## src/rtl/doom_consts.sv

```systemverilog
// Constants and types shared by the Doom drawing blocks: FSM encoding, patch
// header layout, screen geometry defaults and hps_params slot indices.
package doom_consts;

  typedef enum logic [3:0] {
    ST_IDLE     = 4'd0,
    ST_HDR      = 4'd1,
    ST_COLOFS   = 4'd2,
    ST_POST_TD  = 4'd3,
    ST_POST_LEN = 4'd4,
    ST_POST_PAD = 4'd5,
    ST_PIX_RD   = 4'd6,
    ST_PIX_WR   = 4'd7,
    ST_TAIL_PAD = 4'd8,
    ST_DONE     = 4'd9
  } state_t;

  localparam logic [7:0] POST_END = 8'hFF;

  // Header is four u16/s16 fields; byte offset of field k is 2*k.
  localparam logic [1:0] HDR_WIDTH   = 2'd0;
  localparam logic [1:0] HDR_HEIGHT  = 2'd1;
  localparam logic [1:0] HDR_LEFTOFS = 2'd2;
  localparam logic [1:0] HDR_TOPOFS  = 2'd3;
  localparam logic [31:0] COLOFS_BASE = 32'd8;

  localparam int DEF_SCREEN_W = 320;
  localparam int DEF_SCREEN_H = 200;

  localparam int PRM_X      = 1;
  localparam int PRM_Y      = 2;
  localparam int PRM_PATCH  = 3;
  localparam int PRM_SCREEN = 4;

  // Row offset for a 320-byte pitch as 256 + 64.
  function automatic logic [31:0] times_320(input logic [16:0] v);
    return ({15'd0, v} << 8) + ({15'd0, v} << 6);
  endfunction

endpackage

```

## src/rtl/le_field_reader.sv

```systemverilog
// Assembles a little-endian 16/32-bit field from consecutive byte transfers;
// done strobes in the cycle of the last byte, with value already complete.
module le_field_reader (
  input  logic        clk,
  input  logic        reset_n,
  input  logic        clear,
  input  logic        byte_en,
  input  logic [2:0]  nbytes,
  input  logic [7:0]  byte_data,
  output logic [1:0]  byte_idx,
  output logic [31:0] value,
  output logic        done
);

  logic [31:0] acc;
  logic [1:0]  idx;

  assign byte_idx = idx;
  assign done     = byte_en && ({1'b0, idx} == nbytes - 3'd1);

  // NOTE: value is fully assigned before the part-select overlay, so no latch is inferred.
  always_comb begin
    value = acc;
    value[8*idx +: 8] = byte_data;
  end

  // NOTE: sequential state uses non-blocking assignments only; blocking here would race other flops.
  always_ff @(posedge clk) begin
    if (!reset_n || clear) begin
      acc <= '0;
      idx <= '0;
    end else if (byte_en) begin
      if (done) begin
        acc <= '0;
        idx <= '0;
      end else begin
        acc <= value;
        idx <= idx + 2'd1;
      end
    end
  end

endmodule

```

## src/rtl/patch_blitter.sv

```systemverilog
// Walks a Doom patch (header, column offsets, posts) over the shared byte bus
// and writes every on-screen pixel into the 8-bit screen buffer.
module patch_blitter
  import doom_consts::*;
#(
  parameter int SCREEN_W = DEF_SCREEN_W,
  parameter int SCREEN_H = DEF_SCREEN_H
) (
  input  logic        clk,
  input  logic        reset_n,
  input  logic        start,
  output logic        processing,
  input  logic [31:0] hps_params [8],
  output logic [31:0] mem_address,
  output logic        mem_read,
  input  logic        mem_waitrequest,
  input  logic [7:0]  mem_readdata,
  output logic        mem_write,
  output logic [7:0]  mem_writedata,
  output logic [6:0]  debug_seg_export
);

  localparam logic [16:0] SCREEN_W17 = 17'(SCREEN_W);
  localparam logic [16:0] SCREEN_H17 = 17'(SCREEN_H);

  state_t             state;
  logic [31:0]        patch_base, screen_base, ptr, pix_addr;
  logic signed [16:0] x, y, ox, oy;
  logic [15:0]        width, height, leftofs, col;
  logic [1:0]         hdr_field;
  logic [7:0]         topdelta, len, pix_i, pix_data;

  logic               xfer, rd_en, rd_done, visible, last_pix;
  logic [1:0]         rd_idx;
  logic [31:0]        rd_value, row_ofs, wr_addr;
  logic signed [16:0] px, py;
  logic               unused_params;

  assign unused_params = ^{hps_params[0], hps_params[5], hps_params[6], hps_params[7],
                           hps_params[PRM_X][31:16], hps_params[PRM_Y][31:16]};

  assign xfer  = (mem_read || mem_write) && !mem_waitrequest;
  assign rd_en = xfer && (state == ST_HDR || state == ST_COLOFS);

  le_field_reader u_field (
    .clk      (clk),
    .reset_n  (reset_n),
    .clear    (state == ST_IDLE),
    .byte_en  (rd_en),
    .nbytes   ((state == ST_HDR) ? 3'd2 : 3'd4),
    .byte_data(mem_readdata),
    .byte_idx (rd_idx),
    .value    (rd_value),
    .done     (rd_done)
  );

  // Screen coordinate of the pixel currently being read.
  assign px = ox + $signed({1'b0, col});
  assign py = oy + $signed({9'd0, topdelta}) + $signed({9'd0, pix_i});

  assign visible = !px[16] && ($unsigned(px) < SCREEN_W17) &&
                   !py[16] && ($unsigned(py) < SCREEN_H17);
  assign row_ofs  = (SCREEN_W == 320) ? times_320(py) : ({15'd0, py} * 32'(SCREEN_W));
  assign wr_addr  = screen_base + row_ofs + {15'd0, px};
  assign last_pix = (pix_i + 8'd1 == len);

  assign debug_seg_export = {3'd0, state};

  // Bus strobes, address and data follow state directly so they hold through stalls.
  always_comb begin
    processing    = 1'b1;
    mem_read      = 1'b0;
    mem_write     = 1'b0;
    mem_address   = '0;
    mem_writedata = '0;
    case (state)
      ST_IDLE: processing = start;
      ST_HDR: begin
        mem_read    = 1'b1;
        mem_address = patch_base + {29'd0, hdr_field, 1'b0} + {30'd0, rd_idx};
      end
      ST_COLOFS: begin
        mem_read    = 1'b1;
        mem_address = patch_base + COLOFS_BASE + {14'd0, col, 2'b00} + {30'd0, rd_idx};
      end
      ST_POST_TD, ST_POST_LEN, ST_PIX_RD: begin
        mem_read    = 1'b1;
        mem_address = ptr;
      end
      ST_PIX_WR: begin
        mem_write     = 1'b1;
        mem_address   = pix_addr;
        mem_writedata = pix_data;
      end
      ST_DONE: processing = 1'b0;
      default: ;
    endcase
  end

  always_ff @(posedge clk) begin
    if (!reset_n) begin
      state       <= ST_IDLE;
      patch_base  <= '0;
      screen_base <= '0;
      ptr         <= '0;
      pix_addr    <= '0;
      x           <= '0;
      y           <= '0;
      ox          <= '0;
      oy          <= '0;
      width       <= '0;
      height      <= '0;
      leftofs     <= '0;
      col         <= '0;
      hdr_field   <= '0;
      topdelta    <= '0;
      len         <= '0;
      pix_i       <= '0;
      pix_data    <= '0;
    end else begin
      case (state)
        ST_IDLE: begin
          if (start) begin
            x           <= {hps_params[PRM_X][15], hps_params[PRM_X][15:0]};
            y           <= {hps_params[PRM_Y][15], hps_params[PRM_Y][15:0]};
            patch_base  <= hps_params[PRM_PATCH];
            screen_base <= hps_params[PRM_SCREEN];
            hdr_field   <= '0;
            col         <= '0;
            state       <= ST_HDR;
          end
        end
        ST_HDR: begin
          if (rd_done) begin
            hdr_field <= hdr_field + 2'd1;
            case (hdr_field)
              HDR_WIDTH:   width   <= rd_value[15:0];
              HDR_HEIGHT:  height  <= rd_value[15:0];
              HDR_LEFTOFS: leftofs <= rd_value[15:0];
              default: begin
                ox <= x - {leftofs[15], leftofs};
                oy <= y - {rd_value[15], rd_value[15:0]};
                if (width == 16'd0 || height == 16'd0) state <= ST_DONE;
                else                                   state <= ST_COLOFS;
              end
            endcase
          end
        end
        ST_COLOFS: begin
          if (rd_done) begin
            ptr   <= patch_base + rd_value;
            state <= ST_POST_TD;
          end
        end
        ST_POST_TD: begin
          if (xfer) begin
            if (mem_readdata == POST_END) begin
              col <= col + 16'd1;
              if ({1'b0, col} + 17'd1 == {1'b0, width}) state <= ST_DONE;
              else                                      state <= ST_COLOFS;
            end else begin
              topdelta <= mem_readdata;
              ptr      <= ptr + 32'd1;
              state    <= ST_POST_LEN;
            end
          end
        end
        ST_POST_LEN: begin
          if (xfer) begin
            len   <= mem_readdata;
            ptr   <= ptr + 32'd1;
            state <= ST_POST_PAD;
          end
        end
        ST_POST_PAD: begin
          ptr   <= ptr + 32'd1;
          pix_i <= '0;
          if (len == 8'd0) state <= ST_TAIL_PAD;
          else             state <= ST_PIX_RD;
        end
        ST_PIX_RD: begin
          if (xfer) begin
            pix_data <= mem_readdata;
            ptr      <= ptr + 32'd1;
            if (visible) begin
              pix_addr <= wr_addr;
              state    <= ST_PIX_WR;
            end else if (last_pix) begin
              state <= ST_TAIL_PAD;
            end else begin
              pix_i <= pix_i + 8'd1;
            end
          end
        end
        ST_PIX_WR: begin
          if (xfer) begin
            if (last_pix) begin
              state <= ST_TAIL_PAD;
            end else begin
              pix_i <= pix_i + 8'd1;
              state <= ST_PIX_RD;
            end
          end
        end
        ST_TAIL_PAD: begin
          ptr   <= ptr + 32'd1;
          state <= ST_POST_TD;
        end
        ST_DONE: begin
          if (!start) state <= ST_IDLE;
        end
        default: state <= ST_IDLE;
      endcase
    end
  end

endmodule

```

## config.mk

```make
export PLATFORM = asap7
export DESIGN_NAME = patch_blitter
export DESIGN_NICKNAME = d
export VERILOG_FILES = /design/src/rtl/doom_consts.sv /design/src/rtl/le_field_reader.sv /design/src/rtl/patch_blitter.sv
export SDC_FILE = /design/constraint.sdc
export NUM_CORES = 1
export LEC_CHECK = 0
export BUFFER_PORTS_ARGS = -buffer_cell BUFx2_ASAP7_75t_R
export CELL_PAD_IN_SITES_DETAIL_PLACEMENT = 1
export CELL_PAD_IN_SITES_GLOBAL_PLACEMENT = 2
export CORE_MARGIN = 0.75
export CORE_UTILIZATION = 42
export CORNER = BC
export CTS_CLUSTER_DIAMETER = 5
export DETAILED_ROUTE_END_ITERATION = 10
export GPL_TIMING_DRIVEN = 0
export PLACE_DENSITY = 0.95
export SLEW_MARGIN = 0
export SYNTH_ARGS = -nofsm -noshare
export SYNTH_HDL_FRONTEND = slang
export SYNTH_SLANG_ARGS = --single-unit
```

## constraint.sdc

```tcl
# times in ps, capacitances in fF
create_clock -name clk -period 1830 [get_ports clk]
set_input_delay 366 -clock clk [delete_from_list [all_inputs] [get_ports clk]]
set_output_delay 366 -clock clk [all_outputs]
set_load 10 [all_outputs]
```

* Word level (Yosys, flattened, before mapping) *
Index checks and enable logic that the tools add are counted.

word-level totals
  flip-flop bits (word level) = 330
  bits in latches = 0
  memory bits (writable) = 0
  bits in read-only memories = 0
  output and inout port bits = 50
  logic and storage cells = 162
  memories kept = 0

cells by class
  $add $sub $neg = 22
  $mul = 0
  div/mod/pow operators = 0
  $lt $le $gt $ge = 2
  equal/unequal tests = 29
  shifts and indexed selects = 2
  mux-type cells = 43
  bitwise operators = 2
  reduce and logical (&&, ||, !) cells = 42

operators by type and width
  cell                       number
  $pmux W32 S4               2
  $mux W32                   5
  $add A32 B2 Y32            2
  $mux W4                    16
  $mux W16                   3
  $mux W8                    5
  $pmux W4 S10               1
  $add A17 B9 Y17            2
  $neg A5 Y34                1
  $shift A8 B34 Y32 const A  1
  $shiftx A8 B34 Y32         1
  $sub A16 B16 Y17           2
  $add A32 B1 Y32 const B    1
  $add A32 B17 Y32           1
  $add A32 B18 Y32           1
  $add A32 B26 Y32           1
  $add A32 B3 Y32            1
  $add A32 B32 Y32           1
  $add A32 B4 Y32 const B    1
  $bwmux W32                 1
  $logic_not A16 Y1          2
  $pmux W16 S2               1
  $add A25 B23 Y26           1
  $ne A2 B2 Y1 const B       12
  other kinds (44)           77

* Depth between registers and ports, before layout *
Gate-level depths: netlist of the first run.

  depth in word-level cells = 9
  mapped depth = 28

* Cells and area by module *
A second synthesis of the first run with hierarchy kept.

second synthesis, totals
  cells, all modules = 2,975
  area, all modules = 372.621 um2

modules (own cells, without submodules)
  module           instances  cells an instance  area an instance (um2)  seq. area each (um2)
  patch_blitter    1          2,729              343.796                 86.314
  le_field_reader  1          246                28.825                  9.914

* Least setup slack after synthesis of the first run *
No wires, ideal clock.

  kind = reg2out
  start = reg u_field.idx[0], in the netlist u_field.byte_idx[0]
  end = out mem_address[31]
  arrival = 519.1 ps
  required time = 1,464.0 ps
  slack = 944.9 ps
  stages on the path, launching flop included = 21
  path buffers = 4
  cells stage by stage = DFFHQNx1 > BUFx2 > BUFx2 > BUFx2 > NOR2x1 > NAND2x1 > FAx1 > INVx1 > FAx1 > INVx1 > OR5x1 > OR4x1 > OR5x1 > OR4x1 > BUFx2 > OR3x1 > OR5x1 > XNOR2x2 > OA222x2 > INVx1 > OR3x1

between the ends
  longest elaborated chain between the ends = 2

ends and longest elaborated chain
  what                                       RTL line                                  text
  start: declaration                         le_field_reader.sv:16                     logic [1:0] idx;
  start signal: assignment                   le_field_reader.sv:38                     idx <= idx + 2'd1;
  $add A32 B2 Y32, on equally long branches  patch_blitter.sv:84, patch_blitter.sv:80
  $pmux W32 S4 (*)                           patch_blitter.sv:76                       case (state)
  end: declaration                           patch_blitter.sv:14                       output logic [31:0] mem_address,

Mark *: on every way between the ends. The rest lies on a longest branch, timed or not.

* Final worst setup path of the first run *
  start = reg u_field.idx[0], in the netlist u_field.byte_idx[0]
  end = out mem_address[30]

Same word-level chain as after synthesis.

==> results of run 1 <==
metrics by stage:
stage / utilization (%) / instance area (um2) / hold slack, ps / instances
floorplan: - / 384 / 42.9 / 3109
global placement: 44.6 / 403 / 46.6 / 3540
detailed placement: 44.6 / 403 / 46.0 / 3540
CTS: 47.9 / 433 / 47.0 / 3651
global route: 47.9 / 433 / 48.1 / 3651
finish: 47.9 / 433 / 47.1 / 3651
worst max-delay path, stage by stage, from the launching register on:
cell      delay, ps
DFFHQNx1         33
BUFx2            24
BUFx2            28
BUFx2            33
NOR2x1           25
NAND2x1          13
FAx1             17
INVx1            12
FAx1             28
INVx1            17
OR5x1            44
OR4x1            36
OR5x1            43
OR4x1            28
BUFx2            23
OR3x1            26
OR3x1            24
OR3x1            23
XNOR2x2          21
OA222x2          25
INVx1             7
AO31x2           14
BUFx2            24
layer usage:
metal / global-route usage (%) / wire (um)
M2: 32.9 / 4400
M3: 29.6 / 6030
M4: 3.93 / 1520
M5: 2.14 / 251
M6: 0 / 5
M7: 0 / 0
state kept, by name, summed over array words and instances, names as in the netlist, 16 cells and up:
| signal | count |
|---|---|
| x | 16 |
| patch_base | 32 |
| leftofs | 16 |
| pix_addr | 32 |
| ox | 17 |
| y | 16 |
| u_field.acc | 32 |
| ptr | 32 |
| screen_base | 32 |
| col | 16 |
| height | 16 |
| oy | 17 |
| width | 16 |
worst max path at each step:
| stage | slack [ps] | start | cells after the start | end |
|---|---|---|---|---|
| floorplan | 945 | u_field.byte_idx[0] | 20 | mem_address[31] |
| global placement | 898 | u_field.byte_idx[0] | 22 | mem_address[30] |
| detailed placement | 895 | u_field.byte_idx[0] | 22 | mem_address[30] |
| CTS | 803 | u_field.byte_idx[0] | 22 | mem_address[30] |
| global route | 785 | u_field.byte_idx[0] | 22 | mem_address[30] |
| finish | 802 | u_field.byte_idx[0] | 22 | mem_address[30] |
synth_stat cells (5+ instances only):
library cell	number	area, um2
DFFHQNx1	330	96.2
NAND2x1	279	24.4
INVx1	278	12.2
OA211x2	277	32.3
XNOR2x2	218	35.0
AO21x1	216	18.9
BUFx2	201	14.7
OA21x2	137	14.0
NOR2x1	133	11.6
OR3x1	127	11.1
AND3x1	114	9.97
AND2x2	106	9.27
OR2x2	86	7.52
MAJx2	81	10.6
OAI21x1	78	9.10
XOR2x2	75	12.0
FAx1	58	11.8
AOI21x1	47	5.48
OR4x1	36	3.67
OA222x2	33	5.77
AND4x1	32	3.27
OR5x1	18	2.10
AO22x1	15	1.97
AO32x1	15	1.75
AO221x1	12	1.75
OAI22x1	12	1.75
OA31x2	11	2.41
AND5x1	10	1.17
AO211x2	10	2.33
AOI211x1	8	1.40
BUFx3	8	0.700
OA22x2	8	1.17
AO31x2	6	1.40
NOR3x1	6	0.962
AOI221x1	5	1.02
cells by family (layout without fill, tap and decap cells):
logic type / Yosys count / count (layout) / share of synthesized area [%]
simple gates: 951 / 951 / 22.3
compound gates: 901 / 901 / 27.2
buf+inv: 491 / 755 / 7.32
flops: 330 / 330 / 25.1
xor+xnor: 294 / 294 / 12.3
fa+ha+maj: 139 / 139 / 5.85
other cells: 1 / 3 / 0.0114
area by class of cell:
| cell class | instances | share of cell area [%] |
|---|---|---|
| clock inverter | 24 | 0.784 |
| clock buffer | 87 | 6.12 |
| tie | 3 | 0.0303 |
| buffer | 213 | 3.68 |
| timing repair buffer | 153 | 2.57 |
| sequential | 330 | 22.2 |
| tap | 278 | 1.87 |
| multi-input combinational | 2285 | 59.9 |
| inverter | 278 | 2.81 |
where the power goes:
part | switching (mW) | total [mW] | internal, mW
Sequential | 0.0431 | 0.387 | 0.344
Combinational | 0.385 | 0.696 | 0.311
Clock | 0.176 | 0.600 | 0.424
==> flow_summary.json, run 1 <==
{
  "path_clk_slew_ps": 9,
  "fp.dieW_um": 31.7,
  "clk_latency_ps": 83,
  "synth_seq_cells": 330,
  "area_growth_pct": 12.8,
  "dr.pass1.iters": 7,
  "setup-tns-final_ps": 0,
  "tightestPinTransition_ps": 139,
  "required_ps": 1464,
  "drc": 0,
  "grt_pass1_vias": 27900,
  "io_pins": 318,
  "p_total_mw": 1.68,
  "yosysWarnings": 1,
  "min_period_over_period_pct": 56.2,
  "wl_um": 12200,
  "ff_latch_area_um2": 96.2,
  "whs_endpoint": "ptr[11]",
  "worstReg2RegEnd": "pix_addr[30]",
  "nets": 3650,
  "period_minus_slack_ps": 1028,
  "hp-start": "ptr[11]",
  "cts_tree": "built",
  "p_per_area_nw_per_um2": 3880,
  "wire_per_inst_um": 3.34,
  "p_leak_nw": 313,
  "skew_ps": 11.0,
  "std_cell_rows": 111,
  "grt_first_pass_wirelength_um": 17200,
  "fillCellCount": 5948,
  "maxSlewHeadroom_pct": 56.7,
  "via_count": 31200,
  "hold_path_depth": 1,
  "final_common_cell": "BUFx2",
  "core_area_um2": 905,
  "path_class": "register to primary output",
  "clockRootBuffer": "BUFx8",
  "pre_cts_ws_ps": 895,
  "setup_violations": 0,
  "max_cap_viol_count": 0,
  "clkSinkCount": 330,
  "die_h_um": 31.7,
  "start_util_pct": 42.4,
  "clockBufferDepth": 3,
  "start_kind": "register",
  "die_area_um2": 1010,
  "cts_repair_resize_count": 0,
  "diodes": 0,
  "hold_viol": 0,
  "postCtsSetupRepairBufs": 0,
  "ys_types": 44,
  "layout_common_cells": "BUFx2, DFFHQNx1, NAND2x1, INVx1, OA211x2",
  "track_usage_pct": 14.2,
  "antenna_left": 0,
  "worstPathArrival_ps": 662,
  "drive_above_1_share_pct": 45.4,
  "ir_drop_mv": 1.33,
  "place_congestion": 0.624,
  "worstReg2RegStart": "pix_i[1]",
  "setup_slack_ps": 802,
  "netlist_area_um2": 384,
  "async_flop_share_pct": 0,
  "synth_ff_type": "DFFHQNx1",
  "outcome": "finished clean",
  "reg2regPathDepth": 19,
  "htree_num_levels": 2,
  "avgViaCountPerCell": 8.54,
  "endpoint_kind": "primary output",
  "cts.hold.buffers_added": 0,
  "postSynthAreaPerCell_um2": 0.124,
  "grt_start_max_net_pins": 15,
  "rrSetupSlack_ps": 1102,
  "ys_seq_area_share_pct": 25.1,
  "grt-ovfl-total": 0,
  "synth_cells": 3107,
  "first_iter_violations": 811,
  "max_freq_mhz": 972,
  "rsz0062_at_grt": "no",
  "hpwl_um": 9720,
  "worstHoldPathType": "register to register",
  "portBuffers": 153,
  "worstPathMaxFanout": 10,
  "final_max_slew_viol_count": 0,
  "cts_buffers": 60,
  "multi_input_area_um2": 260
}
Note: power is estimated with default switching activity, not from simulation.
==> inputs of run 2 (changes only) <==
Settings changed: CORE_UTILIZATION 42 to 39, PLACE_DENSITY 0.95 to 0.94.
Clock period 1830 ps to 1070 ps, I/O delays scaled along.
==> run 2 against run 1 <==
  * Utilization shrank 3.4 points
  * Wire length grew 0.58%
  * Critical path depth is the same
  * Combinational power grew 71%
  * Die area grew 7.3%
  * Register-to-register slack lost 760 ps
  * Sequential power grew 71%
  * Design area shrank 0.17%
  * Sequential cell count is the same
==> flow_summary.json, run 2 (synthesis gave the netlist of run 1 again) <==
{
  "setup_violations": 0,
  "rsz0062_at_grt": "no",
  "track_usage_pct": 13.3,
  "grt_first_pass_wirelength_um": 17300,
  "outcome": "finished clean",
  "portBuffers": 153,
  "area_growth_pct": 12.6,
  "nets": 3648,
  "ir_drop_mv": 2.32,
  "critPathTopFamily": "simple AND/OR/NAND/NOR gates",
  "worstPathMaxFanout": 10,
  "postCtsSetupRepairBufs": 0,
  "diodes": 0,
  "min_period_over_period_pct": 82.1,
  "wire_per_inst_um": 3.35,
  "grt_start_max_net_pins": 15,
  "dp_cells": 3550,
  "io_pins": 318,
  "maxSlewHeadroom_pct": 56.3,
  "grt_pass1_vias": 28000,
  "wl_um": 12300,
  "antenna_left": 0,
  "die_area_um2": 1080,
  "path_class": "register to primary output",
  "cts_repair_resize_count": 0,
  "setup-tns-final_ps": 0,
  "fin_cells": 3660,
  "crit_buf_inv": 8,
  "final_common_cell": "BUFx2",
  "path_clk_slew_ps": 9,
  "period_minus_slack_ps": 878,
  "fp.dieW_um": 32.9,
  "reg2regPathDepth": 19,
  "hold_viol": 0,
  "die_h_um": 32.9,
  "crit_slowest_cell": "OR5x1",
  "tightestPinTransition_ps": 140,
  "worstPathArrival_ps": 664,
  "max_freq_mhz": 1140,
  "p_total_mw": 2.78,
  "first_iter_violations": 760,
  "required_ps": 856,
  "grt-ovfl-total": 0,
  "hpwl_um": 9760,
  "clockRootBuffer": "BUFx8",
  "hold_path_depth": 2,
  "final_max_slew_viol_count": 0,
  "worstReg2RegStart": "pix_i[1]",
  "placed_cell_area_um2": 404,
  "std_cell_rows": 115,
  "clockBufferDepth": 3,
  "cp_cell_sequence": "BUFx2 > BUFx2 > BUFx2 > NOR2x1 > NAND2x1 > FAx1 > INVx1 > FAx1 > INVx1 > OR5x1 > OR4x1 > OR5x1 > OR4x1 > BUFx2 > OR3x1 > OR3x1 > OR3x1 > XNOR2x2 > OA222x2 > INVx1 > AO31x2 > BUFx2",
  "cts_tree": "built",
  "start_kind": "register",
  "hp-start": "u_field.acc[27]",
  "drc": 0,
  "cts.hold.buffers_added": 0,
  "p_leak_nw": 310,
  "cts_buffers": 58,
  "layout_common_cells": "BUFx2, DFFHQNx1, NAND2x1, INVx1, OA211x2",
  "rrSetupSlack_ps": 343,
  "endpoint_kind": "primary output",
  "dr.pass1.iters": 5,
  "design_area_um2": 433,
  "critPathMaxStageDelay_ps": 44,
  "htree_num_levels": 2,
  "core_area_um2": 972,
  "clkSinkCount": 330,
  "crit_top_cell": "BUFx2",
  "p_per_area_nw_per_um2": 6420,
  "start_util_pct": 39.5,
  "skew_ps": 10.6,
  "via_count": 31000,
  "max_cap_viol_count": 0,
  "drive_above_1_share_pct": 45.4,
  "clk_latency_ps": 82,
  "worstHoldPathType": "register to register",
  "avgViaCountPerCell": 8.48,
  "place_congestion": 0.635,
  "whs_endpoint": "u_field.acc[27]",
  "worstReg2RegEnd": "pix_addr[30]"
}
-- run 2: changes by cell type in the layout (fill, tap and decap cells not counted), sizes merged --
cell / delta
BUF: -10
CKINVDC: +9
-- run 2: worst max-delay path by stage --
stage / start / endpoint / slack (ps) / cells after the start
final: u_field.byte_idx[0] / mem_address[30] / 192 / 22
after global placement: u_field.byte_idx[0] / mem_address[30] / 289 / 22
after floorplan: u_field.byte_idx[0] / mem_address[31] / 337 / 20
after global routing: u_field.byte_idx[0] / mem_address[30] / 179 / 22
after CTS: u_field.byte_idx[0] / mem_address[30] / 195 / 22
after detailed placement: u_field.byte_idx[0] / mem_address[30] / 286 / 22
-- run 2: metrics by stage --
step | setup slack, ps | utilization [%] | hold slack (ps)
2_1_floorplan | 337 | - | 42.9
3_3_place_gp | 289 | 41.5 | 46.6
3_5_place_dp | 286 | 41.5 | 47.0
4_1_cts | 195 | 44.5 | 47.4
5_1_grt | 179 | 44.5 | 48.2
6_report | 192 | 44.5 | 47.5
-- run 2: layout make-up --
class                   count  area (um2)
fillers                  6176         540
multi-input cells        2285         260
flip-flops and latches    330        96.2
clock buffers              77        22.3
plain buffers             213        15.9
inverters                 278        12.2
repair buffers            153        11.2
well taps                 288        8.40
clock inverters            33        6.53
tie cells                   3       0.131
-- run 2: worst register-to-register path, stage by stage, from the launching register on --
cell and delay, ps:
DFFHQNx1 61, FAx1 88, NAND2x1 27, INVx1 13, FAx1 97, XNOR2x2 41
XNOR2x2 26, FAx1 75, MAJx2 38, AO21x1 18, OA211x2 31, OAI22x1 13
AND4x1 23, AO21x1 23, AO211x2 28, AO221x1 21, AO221x1 29, OA211x2 26
AND4x1 23, OR3x1 13
-- run 2: where the power goes --
group	switching [mW]	internal (mW)
clock network	0.311	0.619
registers	0.0750	0.587
logic	0.654	0.531
-- run 2: layer usage --
layer / up-vias / track usage, % / share of wire [%] / wire (um)
M1: 11200 / - / - / -
M2: 17600 / 31.1 / 37 / 4500
M3: 1986 / 27.4 / 49 / 5970
M4: 258 / 3.38 / 12 / 1460
M5: 20 / 2.22 / 2.4 / 296
M6: 2 / 0.283 / 0.41 / 50
M7: - / 0 / 0.0081 / 1
==> inputs of run 3 (changes only) <==
Settings changed: CORE_UTILIZATION 39 to 35, PLACE_DENSITY 0.94 to 0.89.
Clock period 1070 ps to 770 ps, I/O delays scaled along.
==> run 3 against run 2 <==
  * Total power grew 43%
  * Via count rose by 1.3%
  * Sequential share of layout area fell by 0.11 points
  * Combinational power up 39%
  * Highest routed layer unchanged
==> flow_summary.json, run 3 (synthesis gave the netlist of run 1 again) <==
{
  "cts_tree": "built",
  "die_h_um": 34.6,
  "std_cell_rows": 122,
  "first_iter_violations": 742,
  "cts.hold.buffers_added": 0,
  "drive_above_1_share_pct": 45.7,
  "clkPwrFrac_pct": 35.2,
  "outcome": "finished clean",
  "p_per_area_nw_per_um2": 9110,
  "grt-ovfl-total": 0,
  "dr.pass1.iters": 4,
  "die_area_um2": 1200,
  "grt_pass1_vias": 27700,
  "startpoint": "u_field.byte_idx[1]",
  "setup-tns-final_ps": 0,
  "period_minus_slack_ps": 753,
  "clockRootBuffer": "BUFx8",
  "ir_drop_mv": 3.00,
  "track_usage_pct": 12.2,
  "min_period_over_period_pct": 97.8,
  "nets": 3656,
  "maxSlewHeadroom_pct": 57.0,
  "drc": 0,
  "place_congestion": 0.640,
  "p_leak_nw": 313,
  "fillCellCount": 6675,
  "layout_common_cells": "BUFx2, DFFHQNx1, NAND2x1, INVx1, OA211x2",
  "worstReg2RegStart": "pix_i[1]",
  "intPower_mw": 2.51,
  "multi_input_area_um2": 260,
  "p_comb_share_pct": 41.6,
  "wl_um": 12600,
  "worstPathMaxFanout": 8,
  "worstReg2RegEnd": "pix_addr[30]",
  "worstHoldPathType": "register to register",
  "diodes": 0,
  "antenna_left": 0,
  "share_seq_of_total_power_pct": 23.2,
  "tightestPinTransition_ps": 138,
  "clk_latency_ps": 87,
  "max_cap_viol_count": 0,
  "grt_start_max_net_pins": 28,
  "placed_cell_area_um2": 404,
  "via_count": 31400,
  "rrSetupSlack_ps": 44,
  "hold_viol": 0,
  "crit_end": "mem_address[30]",
  "grt_first_pass_wirelength_um": 17500,
  "worstPathArrival_ps": 599,
  "clkSinkCount": 330,
  "rsz0062_at_grt": "no",
  "path_clk_slew_ps": 8,
  "required_ps": 616,
  "endpoint_kind": "primary output",
  "hpwl_um": 10100,
  "fp.dieW_um": 34.6,
  "portBuffers": 153,
  "area_growth_pct": 13.3,
  "reg2regPathDepth": 19,
  "ff_latch_area_um2": 96.3,
  "io_pins": 318,
  "netSwitchingPower_mw": 1.45,
  "skew_ps": 13.6,
  "htree_num_levels": 2,
  "final_max_slew_viol_count": 0,
  "max_freq_mhz": 1330,
  "final_common_cell": "BUFx2",
  "path_class": "register to primary output",
  "start_util_pct": 35.2,
  "wire_per_inst_um": 3.41,
  "start_kind": "register",
  "cts_buffers": 60,
  "clockBufferDepth": 3,
  "core_area_um2": 1090,
  "setup_violations": 0,
  "avgViaCountPerCell": 8.53,
  "design_area_um2": 435,
  "p_sw_share_pct": 36.7
}
-- run 3: repair_timing --
item / CTS / global route
pin swaps: 1 / 5
setup buffers: 3 / 5
setup endpoints to repair: 5 / 2
cloned: 0 / 0
resized for setup: 4 / 5
-- run 3: worst min path at each step --
stage / startpoint / to / cells after the start
2_1_floorplan: ptr[11] / ptr[11] / 1
3_3_place_gp: ptr[11] / ptr[11] / 1
3_5_place_dp: ptr[11] / ptr[11] / 1
4_1_cts: ptr[11] / ptr[11] / 1
5_1_grt: ptr[11] / ptr[11] / 1
6_report: u_field.acc[20] / u_field.acc[20] / 2
-- run 3: area by class of cell --
type / instances / share of cell area, %
sequential: 330 / 22.1
multi-input combinational: 2285 / 59.7
buffer: 211 / 3.64
tie: 3 / 0.0302
clock buffer: 82 / 5.65
clock inverter: 31 / 1.24
timing repair buffer: 161 / 2.73
inverter: 278 / 2.80
tap: 306 / 2.05
-- run 3: through the flow --
step | instances | total power, mW | util [%] | hold slack [ps] | worst slack (ps)
2_1_floorplan | 3109 | 2.28 | - | 42.9 | 96.9
3_3_place_gp | 3568 | 2.55 | 37.1 | 46.5 | 46.6
3_5_place_dp | 3568 | 2.56 | 37.1 | 46.4 | 44.0
4_1_cts | 3682 | 3.95 | 39.8 | 47.0 | 2.17
5_1_grt | 3687 | 4.05 | 39.9 | 47.7 | 1.20
6_report | 3687 | 3.96 | 39.9 | 46.9 | 17.2
-- run 3: per-layer routing --
layer | routed length (um) | global-route usage [%] | vias up
M7 | 1 | 0 | -
M6 | 2 | 0 | 2
M5 | 318 | 2.23 | 6
M4 | 1340 | 2.82 | 237
M3 | 6090 | 25.0 | 1993
M2 | 4820 | 28.9 | 18000
M1 | - | - | 11200
-- run 3: critical path, cell delays in order, from the launching register on --
cell and delay [ps]:
DFFHQNx2 49, FAx1 32, BUFx3 18, NAND2x1 8
FAx1 17, INVx1 14, FAx1 27, INVx1 17
OR5x1 44, OR4x1 36, OR5x1 38, OR4x1 31
BUFx3 20, OR3x1 25, OR3x1 25, OR3x1 23
XNOR2x2 21, OA222x2 24, INVx1 7, AO31x2 14
BUFx3 20
-- run 3: power groups by stage --
stage                     Sequential [mW]  Clock, mW  Combinational, mW
after detailed placement            0.935          0               1.63
after global placement              0.935          0               1.62
after floorplan                     0.916          0               1.36
final                               0.918       1.40               1.65
after global routing                0.923       1.43               1.69
after CTS                           0.918       1.40               1.63
